--- config.mk ---
export PLATFORM = asap7
export DESIGN_NAME = jtag_gpr_access
export DESIGN_NICKNAME = d
export VERILOG_FILES = /design/src/rtl/jtag_gpr_access_pkg.sv /design/src/rtl/jtag_gpr_access.sv
export SDC_FILE = /design/constraint.sdc
export NUM_CORES = 1
export LEC_CHECK = 0
export ABC_AREA = 1
export BUFFER_PORTS_ARGS = -buffer_cell BUFx2_ASAP7_75t_R
export CORE_ASPECT_RATIO = 1.2
export CORE_MARGIN = 1.5
export CORE_UTILIZATION = 54
export CORNER = WC
export CTS_CLUSTER_DIAMETER = 15
export DETAILED_ROUTE_END_ITERATION = 8
export GPL_TIMING_DRIVEN = 0
export HOLD_SLACK_MARGIN = 8.0
export PLACE_DENSITY_LB_ADDON = 0.25
export SYNTH_ARGS = -nofsm -noshare
export SYNTH_HDL_FRONTEND = slang
export SYNTH_SLANG_ARGS = --single-unit
--- constraint.sdc ---
# times in ps, capacitances in fF
create_clock -name clk -period 917 [get_ports clk]
set_input_delay 45.85 -clock clk [delete_from_list [all_inputs] [get_ports clk]]
set_output_delay 45.85 -clock clk [all_outputs]
set_load 1 [all_outputs]
--- src/rtl/jtag_gpr_access_pkg.sv ---
// Shared widths, response codes and FSM encodings for the JTAG GPR access initiator.
package jtag_gpr_access_pkg;

  localparam int REG_ADDR_WIDTH = 5;
  localparam int CPU_WIDTH      = 32;

  typedef enum logic [1:0] {
    RSP_OK          = 2'b00,
    RSP_VERIFY_FAIL = 2'b01,
    RSP_HALT_TO     = 2'b10,
    RSP_RSVD        = 2'b11
  } rsp_status_e;

  typedef enum logic [2:0] {
    ST_IDLE   = 3'd0,
    ST_HALT   = 3'd1,
    ST_ACCESS = 3'd2,
    ST_VERIFY = 3'd3,
    ST_RESP   = 3'd4
  } state_e;

  // x0 is hard-wired to zero in the register file, so it is never written.
  function automatic logic is_x0(input logic [REG_ADDR_WIDTH-1:0] addr);
    return (addr == {REG_ADDR_WIDTH{1'b0}});
  endfunction

endpackage

--- src/rtl/jtag_gpr_access.sv ---
// Debug-side initiator for the regfile JTAG GPR port: halts the core, performs one
// read or write per command, verifies writes by read-back (with retries) and responds.
module jtag_gpr_access
  import jtag_gpr_access_pkg::*;
#(
  parameter int HALT_TIMEOUT = 64,
  parameter int MAX_RETRY    = 3
) (
  input  logic                      clk,
  input  logic                      rst,
  input  logic                      cmd_valid_i,
  output logic                      cmd_ready_o,
  input  logic                      cmd_write_i,
  input  logic [REG_ADDR_WIDTH-1:0] cmd_addr_i,
  input  logic [CPU_WIDTH-1:0]      cmd_data_i,
  output logic                      rsp_valid_o,
  input  logic                      rsp_ready_i,
  output logic [CPU_WIDTH-1:0]      rsp_data_o,
  output logic [1:0]                rsp_status_o,
  output logic                      halt_req_o,
  input  logic                      halted_i,
  output logic                      jtag_we_o,
  output logic [REG_ADDR_WIDTH-1:0] jtag_addr_o,
  output logic [CPU_WIDTH-1:0]      jtag_data_o,
  input  logic [CPU_WIDTH-1:0]      jtag_data_i
);

  localparam int HALT_CNT_W = $clog2(HALT_TIMEOUT + 1);
  localparam int RETRY_W    = (MAX_RETRY > 0) ? $clog2(MAX_RETRY + 1) : 1;
  localparam logic [HALT_CNT_W-1:0] HALT_LAST = HALT_CNT_W'(HALT_TIMEOUT - 1);
  localparam logic [RETRY_W-1:0]    RETRY_MAX = RETRY_W'(MAX_RETRY);

  state_e                state_r;
  logic                  cmd_write_r;
  logic [HALT_CNT_W-1:0] halt_cnt_r;
  logic [RETRY_W-1:0]    retry_cnt_r;

  // Command FSM; jtag_addr_o/jtag_data_o double as the latched command address/data.
  always_ff @(posedge clk) begin
    if (rst) begin
      state_r      <= ST_IDLE;
      cmd_write_r  <= 1'b0;
      halt_cnt_r   <= {HALT_CNT_W{1'b0}};
      retry_cnt_r  <= {RETRY_W{1'b0}};
      cmd_ready_o  <= 1'b1;
      rsp_valid_o  <= 1'b0;
      rsp_data_o   <= {CPU_WIDTH{1'b0}};
      rsp_status_o <= RSP_OK;
      halt_req_o   <= 1'b0;
      jtag_we_o    <= 1'b0;
      jtag_addr_o  <= {REG_ADDR_WIDTH{1'b0}};
      jtag_data_o  <= {CPU_WIDTH{1'b0}};
    end else begin
      jtag_we_o <= 1'b0;
      case (state_r)
        ST_IDLE: begin
          if (cmd_valid_i && cmd_ready_o) begin
            cmd_write_r <= cmd_write_i;
            jtag_addr_o <= cmd_addr_i;
            jtag_data_o <= cmd_data_i;
            halt_req_o  <= 1'b1;
            cmd_ready_o <= 1'b0;
            halt_cnt_r  <= {HALT_CNT_W{1'b0}};
            state_r     <= ST_HALT;
          end
        end
        ST_HALT: begin
          if (halted_i) begin
            jtag_we_o <= cmd_write_r && !is_x0(jtag_addr_o);
            state_r   <= ST_ACCESS;
          end else if (halt_cnt_r == HALT_LAST) begin
            rsp_data_o   <= {CPU_WIDTH{1'b0}};
            rsp_status_o <= RSP_HALT_TO;
            rsp_valid_o  <= 1'b1;
            state_r      <= ST_RESP;
          end else begin
            halt_cnt_r <= halt_cnt_r + 1'b1;
          end
        end
        ST_ACCESS: begin
          if (is_x0(jtag_addr_o)) begin
            rsp_data_o   <= {CPU_WIDTH{1'b0}};
            rsp_status_o <= RSP_OK;
            rsp_valid_o  <= 1'b1;
            state_r      <= ST_RESP;
          end else if (!cmd_write_r) begin
            rsp_data_o   <= jtag_data_i;
            rsp_status_o <= RSP_OK;
            rsp_valid_o  <= 1'b1;
            state_r      <= ST_RESP;
          end else begin
            state_r <= ST_VERIFY;
          end
        end
        ST_VERIFY: begin
          // A write lost to a concurrent core writeback reads back wrong and is re-issued.
          if (jtag_data_i == jtag_data_o) begin
            rsp_data_o   <= jtag_data_i;
            rsp_status_o <= RSP_OK;
            rsp_valid_o  <= 1'b1;
            state_r      <= ST_RESP;
          end else if (retry_cnt_r < RETRY_MAX) begin
            retry_cnt_r <= retry_cnt_r + 1'b1;
            jtag_we_o   <= 1'b1;
            state_r     <= ST_ACCESS;
          end else begin
            rsp_data_o   <= jtag_data_i;
            rsp_status_o <= RSP_VERIFY_FAIL;
            rsp_valid_o  <= 1'b1;
            state_r      <= ST_RESP;
          end
        end
        ST_RESP: begin
          if (rsp_ready_i) begin
            rsp_valid_o <= 1'b0;
            halt_req_o  <= 1'b0;
            halt_cnt_r  <= {HALT_CNT_W{1'b0}};
            retry_cnt_r <= {RETRY_W{1'b0}};
            cmd_ready_o <= 1'b1;
            state_r     <= ST_IDLE;
          end
        end
        default: begin
          rsp_valid_o <= 1'b0;
          halt_req_o  <= 1'b0;
          cmd_ready_o <= 1'b1;
          state_r     <= ST_IDLE;
        end
      endcase
    end
  end

endmodule

==> results.cfg <==
[die]
ioPinCount = 150
initial_utilization_pct = 55.4
die_x_um = 14.5
die_h_um = 16.8
row_count = 50
die-area_um2 = 243
core_um2 = 155

[global_routing]
grt_usage_pct = 9.48
top_usage_layer = M3
m4_usage_pct = 3.69
gr-usage-m3_pct = 19.6
grt_start_max_net_pins = 14
grt_pass1_vias = 6414
grt_pass1_wl_mm = 2.98
grtUsagem2_pct = 18.2
grt_remaining_overflow = 0

[cts]
cts_max_path_buffers = 2
h-tree-depth = 3
cts_tree = built
cts_root_buffer = BUFx4
clk_pin_slew_worst_paths_ps = 40
cts_sinks = 88
numCtsBuffers = 9
insertion_delay_ps = 98

[sta]
tightest_slew_ps = 144
fin_crit_sh_pct = 54.3
slew_violations = 0
setup_viol = 0
rsz0062_at_grt = no
tns_ps = 0
period_needed_ps = 498
final_hold_viol_count = 0
clock.fmax_mhz = 2010
clock_skew_ps = 7.95
slew_headroom_pct = 54.9

[worst_setup_path]
critical-path-max-stage-delay_ps = 111
cp_common_cell = AOI21x1
cp.arrival_ps = 573
end_kind = flop
worst-setup-path-type = reg2reg
cpMaxStageDelayCell = DFFHQNx1
worst_ep_required_time_ps = 992
path_cells = INVx2 -> NAND3x2 -> NOR2x2 -> AOI21x1 -> NAND2x1 -> AOI21x1 -> BUFx6f -> BUFx3 -> NAND3x1 -> AOI21x1
cp_max_fo = 10
start_kind = flop
r2r_slack_ps = 419

[synthesis]
syn_avg_cell_area_um2 = 0.125
synth_cells = 687
ys_ff_latch = 88
syn_nets = 762
synth_cell_types = 26
synth_area_um2 = 85.7
ys_warn_count = 1
yosysSeqAreaShare_pct = 30.0

[route]
vias_per_cell = 6.23
dr.pass1.iters = 4
drc_errors = 0
wire_per_inst_um = 1.81
wl_mm = 1.86
drt_iter0_drc = 56
num_vias = 6410
drt.antenna.violating_nets = 0

[worst_hold_path]
hold_path.class = in2reg

[cells_and_area]
fill_cells = 832
fin_nets = 999
final_area_um2 = 107
areaGrowthSynthToFinish_pct = 24.6
final_core_util_pct = 69.1
drive_gt1_share_pct = 46.9
antenna_cells = 0

[power_and_ir_drop]
pwr_density_cell_nw_per_um2 = 4370
power_leakage_nw = 1300
ir_worst_vdd_v = 0.00174

[place]
port_buffers = 148
dp_hpwl_mm = 1.51
gp_congestion = 0.551
placed_area_um2 = 99.4

[outcome]
status = completed

[job]
cap_violations = 0
-- layout make-up --
type	instances	area (um^2)	share of cell area, %
multi-input cells	428	50.9	47.7
flip-flops and latches	88	25.7	24.0
repair buffers	226	16.5	15.4
inverters	130	5.73	5.37
plain buffers	41	3.40	3.18
well taps	100	2.92	2.73
clock buffers	15	1.62	1.52
clock inverters	1	0.0729	0.0683
-- layer usage --
metal  up-vias  routed length (um)
M3         317                 917
M6           0                   0
M2        3384                 641
M5           4                 122
M4         113                 177
M1        2592                   -
M7           -                   0
-- placed cells by master (no fill, tap or decap) --
cell type and instances:
BUFx4f 7, OA211x2 1, AND2x2 11, BUFx2 257
AND2x4 1, DFFHQNx1 88, BUFx3 5, NOR2x1 42
OAI21x1 42, INVx3 1, NAND3x1 35, AO21x1 7
NAND2x1 44, NOR3x1 1, OA21x2 78, AOI21x1 84
NAND3x2 2, XNOR2x1 17, OR3x1 1, BUFx6f 4
XOR2x2 34, XNOR2x2 13, AND3x1 5, NAND2x2 5
INVx1 127, INVx2 3, BUFx4 9, NOR2x2 5
-- flip-flops by register name, summed over array words and instances (netlist names) --
name,flops
jtag_data_o,32
rsp_data_o,32
halt_cnt_r,7
jtag_addr_o,5
state_r,3
retry_cnt_r,2
rsp_status_o,2
cmd_ready_o,1
cmd_write_r,1
halt_req_o,1
jtag_we_o,1
rsp_valid_o,1
-- cells by family after synthesis --
family                 after synthesis  share of synthesized area [%]
AO/OA/AOI/OAI                      212                           27.3
XOR/XNOR                            64                           12.3
buffers and inverters              171                           10.7
AND/OR/NAND/NOR                    152                           19.8
flip-flops                          88                           30.0
-- path summary, 6_finish.rpt --
path / cells after the start / startpoint / end
min: 5 / jtag_data_i[29] / rsp_data_o[29]
min reg2reg: 3 / rsp_status_o[0] / rsp_status_o[0]
max reg2reg: 10 / state_r[0] / rsp_data_o[12]
max: 10 / state_r[0] / rsp_data_o[12]
-- synthesized netlist by cell type --
| cell type | count | area [um^2] |
|---|---|---|
| INVx2 | 3 | 0.175 |
| INVx1 | 127 | 5.55 |
| NAND3x1 | 35 | 5.61 |
| AND2x4 | 1 | 0.146 |
| XNOR2x1 | 17 | 2.97 |
| AND3x1 | 5 | 0.437 |
| BUFx4f | 1 | 0.117 |
| NOR3x1 | 1 | 0.160 |
| XOR2x2 | 34 | 5.45 |
| NAND2x2 | 5 | 0.729 |
| AO21x1 | 7 | 0.612 |
| BUFx2 | 31 | 2.26 |
| NOR2x2 | 5 | 0.729 |
| XNOR2x2 | 13 | 2.08 |
| BUFx6f | 4 | 0.583 |
| OAI21x1 | 42 | 4.90 |
| DFFHQNx1 | 88 | 25.7 |
| AOI21x1 | 84 | 9.80 |
| NOR2x1 | 42 | 3.67 |
| BUFx3 | 5 | 0.437 |
| NAND2x1 | 44 | 3.85 |
| OA21x2 | 78 | 7.96 |
| OA211x2 | 1 | 0.117 |
| OR3x1 | 1 | 0.0875 |
| AND2x2 | 11 | 0.962 |
| NAND3x2 | 2 | 0.583 |
-- critical path: cells and delay by family, from the launching register on --
family	cells	cell delay [ps]
AO/OA/AOI/OAI	3	83
buffers and inverters	3	133
flip-flops	1	111
AND/OR/NAND/NOR	4	143
-- power by group --
group | switching (mW) | internal, mW | total (mW)
logic | 0.148 | 0.120 | 0.269
registers | 0.0191 | 0.125 | 0.144
clock network | 0.0301 | 0.0234 | 0.0536
-- stage by stage --
step / std cells / total power [mW] / hold WS, ps / setup slack (ps)
finish: 1029 / 0.467 / 16.8 / 419
detailed placement: 935 / 0.412 / 88.6 / 428
global placement: 935 / 0.408 / 88.4 / 439
floorplan: 687 / 0.365 / 63.0 / 468
CTS: 1029 / 0.467 / 15.8 / 419
global route: 1029 / 0.484 / 14.1 / 397
-- timing repair --
| item | 4_1_cts | 5_1_grt |
|---|---|---|
| setup endpoints to repair | 0 | 0 |
| resized for setup | 0 | 0 |
| hold buffers | 78 | 0 |
| endpoints found under the hold margin | 39 | 0 |
| setup buffers | 0 | 0 |
Note: power is estimated with default switching activity, not from simulation.
